<file path="src/rtl/iob_debounce_pkg.sv">
// rtl/iob_debounce_pkg.sv - shared state encoding and limits for the iob_debounce input conditioner
package iob_debounce_pkg;

  typedef enum logic {
    ST_STABLE = 1'b0,
    ST_CHECK  = 1'b1
  } state_t;

  localparam int GLITCH_CNT_W    = 8;
  localparam int SYNC_STAGES_MIN = 2;
  localparam int SYNC_STAGES_MAX = 4;

endpackage

</file>
<file path="src/rtl/iob_sync.sv">
// rtl/iob_sync.sv - generic multi-flop synchronizer chain with clock enable and async reset
module iob_sync #(
  parameter int                DATA_W  = 1,
  parameter int                STAGES  = 2,
  parameter logic [DATA_W-1:0] RST_VAL = '0
) (
  input  logic              clk_i,
  input  logic              arst_n_i,
  input  logic              cke_i,
  input  logic [DATA_W-1:0] data_i,
  output logic [DATA_W-1:0] data_o
);

  logic [DATA_W-1:0] chain_q [STAGES];

  always_ff @(posedge clk_i or negedge arst_n_i) begin
    if (!arst_n_i) begin
      for (int i = 0; i < STAGES; i++) chain_q[i] <= RST_VAL;
    end else if (cke_i) begin
      chain_q[0] <= data_i;
      for (int i = 1; i < STAGES; i++) chain_q[i] <= chain_q[i-1];
    end
  end

  assign data_o = chain_q[STAGES-1];

endmodule

</file>
<file path="src/rtl/iob_debounce.sv">
// rtl/iob_debounce.sv - synchronize and debounce a raw level with a programmable stability count
// Optional glitch counter enabled by defining IOB_DEBOUNCE_GLITCH_CNT_EN.
module iob_debounce
  import iob_debounce_pkg::*;
#(
  parameter int   SYNC_STAGES = 2,
  parameter int   CNT_W       = 16,
  parameter logic RST_VAL     = 1'b0
) (
  input  logic             clk_i,
  input  logic             arst_n_i,
  input  logic             cke_i,
  input  logic             bit_i,
  input  logic [CNT_W-1:0] threshold_i,
  output logic             bit_o,
  output logic             busy_o
`ifdef IOB_DEBOUNCE_GLITCH_CNT_EN
  ,
  input  logic                    glitch_clr_i,
  output logic [GLITCH_CNT_W-1:0] glitch_cnt_o
`endif
);

  if (SYNC_STAGES < SYNC_STAGES_MIN || SYNC_STAGES > SYNC_STAGES_MAX) begin : g_bad_sync_stages
    $error("iob_debounce: SYNC_STAGES out of range");
  end

  logic             sync;
  state_t           state_q, state_d;
  logic [CNT_W-1:0] cnt_q, cnt_d, cnt_inc, thr;
  logic             bit_q, bit_d;

  iob_sync #(
    .DATA_W (1),
    .STAGES (SYNC_STAGES),
    .RST_VAL(RST_VAL)
  ) u_sync (
    .clk_i   (clk_i),
    .arst_n_i(arst_n_i),
    .cke_i   (cke_i),
    .data_i  (bit_i),
    .data_o  (sync)
  );

  // A threshold of zero behaves like one: accept on the first differing cycle.
  assign thr     = (threshold_i == '0) ? CNT_W'(1) : threshold_i;
  assign cnt_inc = cnt_q + CNT_W'(1);

  always_ff @(posedge clk_i or negedge arst_n_i) begin
    if (!arst_n_i) begin
      state_q <= ST_STABLE;
      cnt_q   <= '0;
      bit_q   <= RST_VAL;
    end else if (cke_i) begin
      state_q <= state_d;
      cnt_q   <= cnt_d;
      bit_q   <= bit_d;
    end
  end

  always_comb begin
    state_d = state_q;
    cnt_d   = cnt_q;
    bit_d   = bit_q;
    case (state_q)
      ST_STABLE: begin
        if (sync == bit_q) begin
          cnt_d = '0;
        end else if (thr == CNT_W'(1)) begin
          bit_d = ~bit_q;
        end else begin
          state_d = ST_CHECK;
          cnt_d   = CNT_W'(1);
        end
      end
      ST_CHECK: begin
        if (sync == bit_q) begin
          state_d = ST_STABLE;
          cnt_d   = '0;
        // >= so a threshold lowered mid-qualification accepts immediately
        end else if (cnt_inc >= thr) begin
          bit_d   = ~bit_q;
          state_d = ST_STABLE;
          cnt_d   = '0;
        end else begin
          cnt_d = cnt_inc;
        end
      end
    endcase
  end

  always_comb begin
    busy_o = (state_q == ST_CHECK);
  end

  assign bit_o = bit_q;

`ifdef IOB_DEBOUNCE_GLITCH_CNT_EN
  logic                    glitch_evt;
  logic [GLITCH_CNT_W-1:0] glitch_cnt_q;

  assign glitch_evt = (state_q == ST_CHECK) && (sync == bit_q);

  always_ff @(posedge clk_i or negedge arst_n_i) begin
    if (!arst_n_i) begin
      glitch_cnt_q <= '0;
    end else if (cke_i) begin
      if (glitch_clr_i) begin
        glitch_cnt_q <= '0;
      end else if (glitch_evt && glitch_cnt_q != '1) begin
        glitch_cnt_q <= glitch_cnt_q + GLITCH_CNT_W'(1);
      end
    end
  end

  assign glitch_cnt_o = glitch_cnt_q;
`endif

endmodule

</file>
<file path="config.mk">
export PLATFORM = asap7
export DESIGN_NAME = iob_debounce
export DESIGN_NICKNAME = d
export VERILOG_FILES = /design/src/rtl/iob_debounce_pkg.sv /design/src/rtl/iob_sync.sv /design/src/rtl/iob_debounce.sv
export SDC_FILE = /design/constraint.sdc
export NUM_CORES = 1
export LEC_CHECK = 0
export ABC_AREA = 0
export BUFFER_PORTS_ARGS = -buffer_cell BUFx2_ASAP7_75t_R
export CAP_MARGIN = 20
export CORE_MARGIN = 3
export CORE_UTILIZATION = 39
export CORNER = TC
export CTS_CLUSTER_SIZE = 20
export DETAILED_ROUTE_END_ITERATION = 12
export PLACE_DENSITY_LB_ADDON = 0.3
export SKIP_LAST_GASP = 1
export SYNTH_ARGS = -nofsm -noshare
export SYNTH_HDL_FRONTEND = slang
export SYNTH_SLANG_ARGS = --single-unit
</file>
<file path="constraint.sdc">
# times in ps, capacitances in fF
create_clock -name clk_i -period 500 [get_ports clk_i]
set_clock_uncertainty 10 [all_clocks]
set_input_delay 100 -clock clk_i [delete_from_list [all_inputs] [get_ports clk_i]]
set_output_delay 100 -clock clk_i [all_outputs]
set_load 2 [all_outputs]
</file>
==> run metrics, run 1 <==
Slew headroom 0.637; Clock Path Buffers 2; Hold Path Class input pin to async pin; Distinct cells, synth 36; height of the die 14.8 um; Congestion Overflow GR 0; CTS sink cnt 20; Fillers approximately 440; H-tree levels 1; final worst setup slack 21.8 ps; Setup crit end kind flip-flop; Synth Flop Type DFFASRHQNx1; area grow syn2layout 14.7%; vias in the first global route 2,149; dpl hpwl 536 um; Mapped Cells 249; FF/Latch Area 7.58 um2; critical path class flip-flop to flip-flop; Hold Vio Cnt, Final 0; PD cells 4170 nW/um2; Die W 14.8 um; CP max FO 19; Worst-path clk slew 42 ps; Final Cycle Share 0.956; Final Critical Period 478 ps; WL/cell around 1.9 um; Pre-Repair DR Iteration Count 4; Worst EP arrival 518 ps; Async S/R FF share, synth 1.00; WL final around 670 um; via count about 2,500; Cell Area, Synth ~30 um2; Clock Latency Late Sink 51 ps; largest net degree at the start of global routing 21; M4 GRT Util 0.0152; Critical Path RT 540 ps; Gate power share 0.538; Int Pwr about 0.082 mW; Synth Warn # 1; CTS buffer count 3; GR Util All Layers 0.0374; RSZ-0062 raised after global routing false; sw frac 0.434; post-cts sizing count 0; GRT busiest layer M2; share of layout cells above drive strength 1 0.371; Peak VDD IR 1.44 mV; Residual DRC 0; Max Cap Viol 0; Detail Route Antenna Nets 0; Setup TNS 0 ps; CTS tree built; crit path launch type flip-flop; P_sw approximately 0.063 mW; FF-to-FF path depth 10; # diodes 0; Final GP Congestion 0.558; Seq/Total Area, Yosys 0.251; GRT M2 Usage 0.0887; die area roughly 220 um2; fin nets about 320; area of the multi-input gates 20.2 um2; I/O Pins 22; Initial DRC Count 66; syn_area_per_cell between 0.1 and 0.15 um2; outcome finished clean; setup bufs post-CTS 0; leakage 27.1 nW; first-pass GRT wire length roughly 1.1 mm; Seq pwr share 0.299; cts hold-fix bufs 0; PortBufs 21; Rows 31; clock power share 0.163; CORE AREA 73.2 um2; Synth Register Bits 20; clock root cell BUFx2; initial core utilization 0.413; post-place setup slack 26.5 ps; FMAX 2090 MHz; final setup vio count 0; M3 GRT Util 0.0674; Via density 6.99; max-slew violation count 0; worst-margin pin slew 116 ps
==> layer usage <==
layer | routed length, um | vias up | part of all wire
M1 | - | 970 | -
M2 | 269 | 1357 | 0.40
M3 | 298 | 150 | 0.44
M4 | 80 | 12 | 0.12
M5 | 25 | 0 | 0.037
M6 | 0 | 0 | 0
M7 | 0 | - | 0
==> synth_stat cells (3+ instances only) <==
master       instances  area [um2]
INVx1               23        1.01
AO21x1              21        1.84
DFFASRHQNx1         20        7.58
OA21x2              20        2.04
NOR2x1              17        1.49
OR3x1               16        1.40
OR2x2               14        1.22
NAND2x1             12        1.05
OR4x1               11        1.12
AND2x2              10       0.875
AO32x1               9        1.05
AND3x1               8       0.700
BUFx2                8       0.583
OA211x2              6       0.700
OAI21x1              6       0.700
AO22x1               5       0.656
BUFx6f               4       0.583
XNOR2x2              4       0.642
XOR2x2               4       0.642
AOI211x1             3       0.525
BUFx3                3       0.262
NOR3x1               3       0.481
OR5x1                3       0.350
==> path summary, 6_finish.rpt <==
check / startpoint / endpoint / slack [ps]
setup / recovery: cnt_q[3]$_DFFE_PN0P_ / cnt_q[9]$_DFFE_PN0P_ / 22
hold / removal: arst_n_i / cnt_q[11]$_DFFE_PN0P_ / 43
setup reg to reg: cnt_q[3]$_DFFE_PN0P_ / cnt_q[9]$_DFFE_PN0P_ / 22
hold reg to reg: bit_o$_DFFE_PN0P_ / bit_o$_DFFE_PN0P_ / 52
max in group asynchronous: arst_n_i / cnt_q[5]$_DFFE_PN0P_ / 406
min in group clk_i: bit_o$_DFFE_PN0P_ / bit_o$_DFFE_PN0P_ / 52
==> power by group through the flow <==
stage	Combinational, mW	Sequential (mW)	Clock (mW)
after floorplan	0.0676	0.0445	0
after global placement	0.0772	0.0443	0
after detailed placement	0.0776	0.0444	0
after CTS	0.0779	0.0431	0.0240
after global routing	0.0820	0.0436	0.0257
final	0.0777	0.0431	0.0236
==> critical path, stage by stage, from the launching register on <==
cell and delay (ps):
DFFASRHQNx1 70, BUFx3 30, OR5x1 76, OR3x1 49
XNOR2x1 27, OA33x2 37, OA21x2 19, OA21x2 26
OA211x2 54, OR2x6 38, OA211x2 36
==> cell type report <==
type,count,area share
clock buffers,3,0.00631
inverters,23,0.0290
clock inverters,1,0.00210
multi-input cells,190,0.582
flip-flops and latches,20,0.219
tie cells,20,0.0252
well taps,62,0.0521
repair buffers,37,0.0845
==> metrics by stage <==
stage / total power, mW / instances / hold slack [ps] / cell area, um2 / util
floorplan: 0.112 / 268 / 51.7 / 31.1 / -
global route: 0.151 / 356 / 44.3 / 34.7 / 0.474
global placement: 0.121 / 352 / 54.5 / 34.4 / 0.470
detailed placement: 0.122 / 352 / 54.8 / 34.4 / 0.470
finish: 0.144 / 356 / 43.5 / 34.7 / 0.474
CTS: 0.145 / 356 / 45.4 / 34.7 / 0.474
==> cells in the final DEF, fill, tap and decap left out, types with 5 or more instances in the layout <==
cell | netlist | final
OR3x1 | 16 | 16
DFFASRHQNx1 | 20 | 20
AO21x1 | 21 | 21
OA21x2 | 20 | 20
OAI21x1 | 6 | 6
AND3x1 | 8 | 8
AND2x2 | 10 | 10
TIEHIx1 | 1 | 20
NOR2x1 | 17 | 17
AO22x1 | 5 | 5
OA211x2 | 6 | 6
OR4x1 | 11 | 11
OR2x2 | 14 | 14
BUFx3 | 3 | 16
NAND2x1 | 12 | 12
AO32x1 | 9 | 9
BUFx2 | 8 | 24
INVx1 | 23 | 23
==> sequential cells by signal, indices dropped and copies added (netlist names) <==
signal and count:
u_sync.chain_q 1, cnt_q 16, bit_o 1, busy_o 1
u_sync.data_o 1
==> cells by family (layout without fill, tap and decap cells) <==
kind of cell,after synthesis,in the layout,synth area share
buffers and inverters,38,64,0.0805
other,1,20,0.00145
DFF,20,20,0.251
xor gates and xnor gates,9,9,0.0482
AOI/OAI and AO/OA,83,83,0.315
and+or+nand+nor,98,98,0.304
Note: power is estimated with default switching activity, not from simulation.
==> run 2, diff against run 1 <==
--- a/config.mk
+++ b/config.mk
@@ -9,7 +9,7 @@
 export BUFFER_PORTS_ARGS = -buffer_cell BUFx2_ASAP7_75t_R
 export CAP_MARGIN = 20
 export CORE_MARGIN = 3
-export CORE_UTILIZATION = 39
+export CORE_UTILIZATION = 35
 export CORNER = TC
 export CTS_CLUSTER_SIZE = 20
 export DETAILED_ROUTE_END_ITERATION = 12
==> run 2 against run 1 <==
Compared with the run above: setup slack lost 2.1 ps; register-to-register slack lost 2 ps; worst hold slack gained 3.3 ps; sequential share of layout area shrank 0.082 points; clock-buffer cell count grew 1; utilization shrank 5.1 points; largest power group unchanged; first-iteration DRC count grew 53%; wire length grew 2.2%; highest routed layer unchanged; final area grew 0.38%; fmax shrank 0.45%; largest cell class unchanged.
==> run metrics, run 2 (synthesized netlist as in run 1, its figures left out) <==
M3 GRT Util 0.0657; share of layout cells above drive strength 1 0.369; via count approximately 2,400; M4 WL 64 um; PortBufs 21; Clock Latency Late Sink 49 ps; Int Pwr 0.0890 mW; critical path class flip-flop to flip-flop; Worst-path clk slew 38 ps; Clock Path Buffers 2; largest net degree at the start of global routing 21; H-tree levels 1; leakage 27.1 nW; first-pass GRT wire length 1.12 mm; register with the most flip-flops cnt_q; WL/cell 1.92 um; final setup vio count 0; CTS buffer count 3; Final Non-Filler Cells around 360; Slew headroom 0.647; commonest non-fill, non-tap cell in the layout BUFx2; Congestion Overflow GR 0; Pre-Repair DR Iteration Count 4; Reg2Reg Launch Point cnt_q[4]$_DFFE_PN0P_; CTS sink cnt 20; dpl hpwl approximately 550 um; post-cts sizing count 0; Setup crit end kind flip-flop; worst-margin pin slew 113 ps; Hold Path Class input pin to async pin; WL final between 600 and 700 um; height of the die 15.3 um; Placed Cells 355; FF-to-FF path depth 11; die area 234 um2; PnR Total Power 0.151 mW; GRT busiest layer M2; M4 GRT Util 0.0148; GR Util All Layers 0.0359; Final Critical Period 480 ps; most frequent cells in the layout BUFx2, INVx1, AO21x1; area grow syn2layout 15.1%; clock power share 0.186; # diodes 0; CP max FO 14; I/O Pins 22; Rows 33; Max Cap Viol 0; Initial DRC Count approximately 100; GRT M2 Usage 0.0874; max-slew violation count 0; Hold Vio Cnt, Final 0; PD cells about 4300 nW/um2; P_sw 0.0622 mW; Worst EP arrival between 500 and 600 ps; Critical Path RT 534 ps; WL M2 approximately 300 um; Peak VDD IR about 1.7 mV; Seq pwr share 0.287; crit path launch type flip-flop; vias in the first global route 2,296; CORE AREA 82.3 um2; Gate power share 0.527; outcome finished clean; sw frac 0.411; R2R Path End cnt_q[11]$_DFFE_PN0P_; Final Cycle Share 0.961; clock root cell BUFx2; RSZ-0062 raised after global routing false; CTS tree built; Residual DRC 0; Setup TNS 0 ps; Die W 15.3 um; reg-to-reg setup timing slack 20 ps; cts hold-fix bufs 0; FMAX ~2100 MHz; initial core utilization 0.368; Via density between 6 and 7; WL M3 305 um; Detail Route Antenna Nets 0; fin nets 314; setup bufs post-CTS 0; Final GP Congestion 0.545; max reg flops 16
## run 2: critical path, cell delays in order, from the launching register on
cell,delay (ps)
DFFASRHQNx1,71
BUFx3,29
OR5x1,75
OR3x1,50
XNOR2x1,28
OA33x2,37
OA21x2,19
OA21x2,26
OA211x2,40
BUFx3,33
AO21x1,25
AO32x1,30
## run 2: layout make-up
type	count	area, um2
Inverter	23	1.01
Tap cell	66	1.92
Timing Repair Buffer	36	2.84
Sequential cell	20	7.58
Clock buffer	4	0.394
Multi-Input combinational cell	190	20.2
Tie cell	20	0.875
Fill cell	471	47.5
## run 2: worst max-delay path by stage
stage,start,to,slack [ps],cells past startpoint
4_1_cts,cnt_q[4]$_DFFE_PN0P_,cnt_q[11]$_DFFE_PN0P_,21,11
5_1_grt,cnt_q[4]$_DFFE_PN0P_,cnt_q[11]$_DFFE_PN0P_,8,11
3_3_place_gp,cnt_q[2]$_DFFE_PN0P_,cnt_q[7]$_DFFE_PN0P_,33,11
6_report,cnt_q[4]$_DFFE_PN0P_,cnt_q[11]$_DFFE_PN0P_,20,11
3_5_place_dp,cnt_q[2]$_DFFE_PN0P_,cnt_q[11]$_DFFE_PN0P_,29,11
2_1_floorplan,cnt_q[6]$_DFFE_PN0P_,busy_o$_DFFE_PN0P_,22,13
## run 2: stage by stage
| step | area [um2] | setup slack (ps) | hold WS, ps | util |
|---|---|---|---|---|
| after floorplan | 31.1 | 22.3 | 51.7 | - |
| after global placement | 34.4 | 33.0 | 54.5 | 0.418 |
| after detailed placement | 34.4 | 29.2 | 56.5 | 0.418 |
| after CTS | 34.8 | 21.1 | 47.4 | 0.423 |
| after global routing | 34.8 | 7.78 | 47.1 | 0.423 |
| final | 34.8 | 19.7 | 46.8 | 0.423 |
## run 2: metal layers
layer,vias to the layer above,part of all wire
M1,967,-
M2,1370,0.44
M3,100,0.44
M4,8,0.093
M5,0,0.025
M6,0,0
M7,-,0
## run 2: power groups by stage
stage	clock network [mW]	registers (mW)	logic, mW
detailed placement	0	0.0444	0.0798
floorplan	0	0.0445	0.0676
global placement	0	0.0444	0.0796
finish	0.0282	0.0434	0.0797
global route	0.0301	0.0438	0.0848
CTS	0.0287	0.0433	0.0800
==> run 3, diff against run 2 <==
--- a/config.mk
+++ b/config.mk
@@ -8,11 +8,12 @@
 export ABC_AREA = 0
 export BUFFER_PORTS_ARGS = -buffer_cell BUFx2_ASAP7_75t_R
 export CAP_MARGIN = 20
-export CORE_MARGIN = 3
+export CORE_MARGIN = 2
 export CORE_UTILIZATION = 35
 export CORNER = TC
 export CTS_CLUSTER_SIZE = 20
 export DETAILED_ROUTE_END_ITERATION = 12
+export MAX_ROUTING_LAYER = M5
 export PLACE_DENSITY_LB_ADDON = 0.3
 export SKIP_LAST_GASP = 1
 export SYNTH_ARGS = -nofsm -noshare
==> run 3 against run 2 <==
Compared with the run above: fmax increased by 1.7%; setup slack improved by 7.8 ps; combinational power down 4.4%; largest cell class unchanged; largest power group unchanged.
==> run metrics, run 3 (synthesized netlist as in run 1, its figures left out) <==
crit-path max cell delay about 87 ps; setup bufs post-CTS 0; Final Cycle Share 0.945; FF-to-FF path depth 9; vias in the first global route 2,153; GR Util All Layers 0.0561; Clock Path Buffers 2; Clock Latency Late Sink 50 ps; highest-delay cell along the critical path DFFASRHQNx1; share of layout cells above drive strength 1 0.366; I/O Pins 22; initial core utilization 0.368; Seq pwr share 0.306; CTS sink cnt 20; FMAX 2120 MHz; Rows 33; crit path launch type flip-flop; leakage between 20 and 30 nW; dpl cell area ~34 um2; first-pass GRT wire length 1.02 mm; Worst EP arrival 513 ps; cts hold-fix bufs 0; Pre-Repair DR Iteration Count 3; Setup TNS 0 ps; PD cells around 4200 nW/um2; CORE AREA roughly 80 um2; die area 177 um2; register with the most flip-flops cnt_q; Max Cap Viol 0; reg-to-reg setup timing slack 28 ps; clock root cell BUFx2; Slew headroom 0.661; fin area between 30 and 40 um2; post-cts sizing count 0; R2R Path End cnt_q[9]$_DFFE_PN0P_; Via density 6.69; sw frac 0.434; CP max FO 19; Final GP Congestion 0.610; Placed Cells around 350; H-tree levels 1; final worst setup slack 27.5 ps; most frequent cells in the layout BUFx2, INVx1, AO21x1; PortBufs 21; Die W around 13 um; fin nets 313; Critical Path RT 540 ps; Congestion Overflow GR 0; crit-path cells OR4x1 > OR4x1 > NOR2x1 > XNOR2x2 > AO22x1 > OR5x1 > OA211x2 > OR2x6 > OA211x2; final setup vio count 0; Finished Core Util 0.421; WL final 639 um; Gate power share 0.528; Detail Route Antenna Nets 0; # diodes 0; WL M3 about 280 um; Hold Vio Cnt, Final 0; RSZ-0062 raised after global routing false; P_sw 0.0626 mW; Final Non-Filler Cells 358; WL/cell 1.78 um; worst-margin pin slew 109 ps; commonest non-fill, non-tap cell in the layout BUFx2; Worst-path clk slew 41 ps; PnR Total Power 0.144 mW; clock power share 0.166; Initial DRC Count 77; Residual DRC 0; critical path class flip-flop to flip-flop; CTS buffer count 3; max-slew violation count 0; dpl hpwl just over 500 um; post-place setup slack 31.7 ps; via count 2,396; height of the die 13.3 um; Int Pwr 0.0815 mW; max reg flops 16; Peak VDD IR 1.70 mV; area grow syn2layout 14.5%; Hold Path Class input pin to async pin; CTS tree built; largest net degree at the start of global routing 21; Final Critical Period 472 ps; worst hold slack 44.7 ps; Setup crit end kind flip-flop; outcome finished clean; WL M2 287 um; M4 WL about 52 um; Reg2Reg Launch Point cnt_q[4]$_DFFE_PN0P_
## run 3: cell count changes in the layout (fill, tap and decap cells not counted), sizes merged
cell,delta
BUF,-2
INV,+1
## run 3: worst max path at each step
stage | from | end | slack [ps] | cells after the start
CTS | cnt_q[4]$_DFFE_PN0P_ | cnt_q[9]$_DFFE_PN0P_ | 30 | 9
global placement | cnt_q[4]$_DFFE_PN0P_ | cnt_q[9]$_DFFE_PN0P_ | 37 | 9
global route | cnt_q[4]$_DFFE_PN0P_ | cnt_q[9]$_DFFE_PN0P_ | 15 | 9
detailed placement | cnt_q[4]$_DFFE_PN0P_ | cnt_q[9]$_DFFE_PN0P_ | 32 | 9
floorplan | cnt_q[6]$_DFFE_PN0P_ | busy_o$_DFFE_PN0P_ | 22 | 13
finish | cnt_q[4]$_DFFE_PN0P_ | cnt_q[9]$_DFFE_PN0P_ | 28 | 9
## run 3: final cells by class
class	instances	area, um2
tie cells	20	0.875
repair buffers	35	2.76
flip-flops and latches	20	7.58
multi-input cells	190	20.2
fillers	445	47.7
inverters	23	1.01
clock buffers	3	0.219
clock inverters	1	0.0729
well taps	66	1.92
## run 3: layer usage
layer | vias to the layer above | part of all wire | track usage
M7 | - | 0 | -
M6 | 0 | 0 | -
M5 | 0 | 0.027 | 0.00975
M4 | 9 | 0.081 | 0.0146
M3 | 112 | 0.44 | 0.0768
M2 | 1309 | 0.45 | 0.109
M1 | 966 | - | -
## run 3: worst max-delay path, delay by kind of cell, from the launching register on
kind            cells  cell delay (ps)
compound gates      3              119
xor+xnor            1               41
flops               1               87
simple gates        5              214
## run 3: power groups by stage
stage / registers, mW / clock network (mW) / logic, mW
floorplan: 0.0445 / 0 / 0.0676
global placement: 0.0451 / 0 / 0.0763
detailed placement: 0.0451 / 0 / 0.0762
CTS: 0.0439 / 0.0243 / 0.0766
global route: 0.0443 / 0.0256 / 0.0805
finish: 0.0441 / 0.0240 / 0.0762
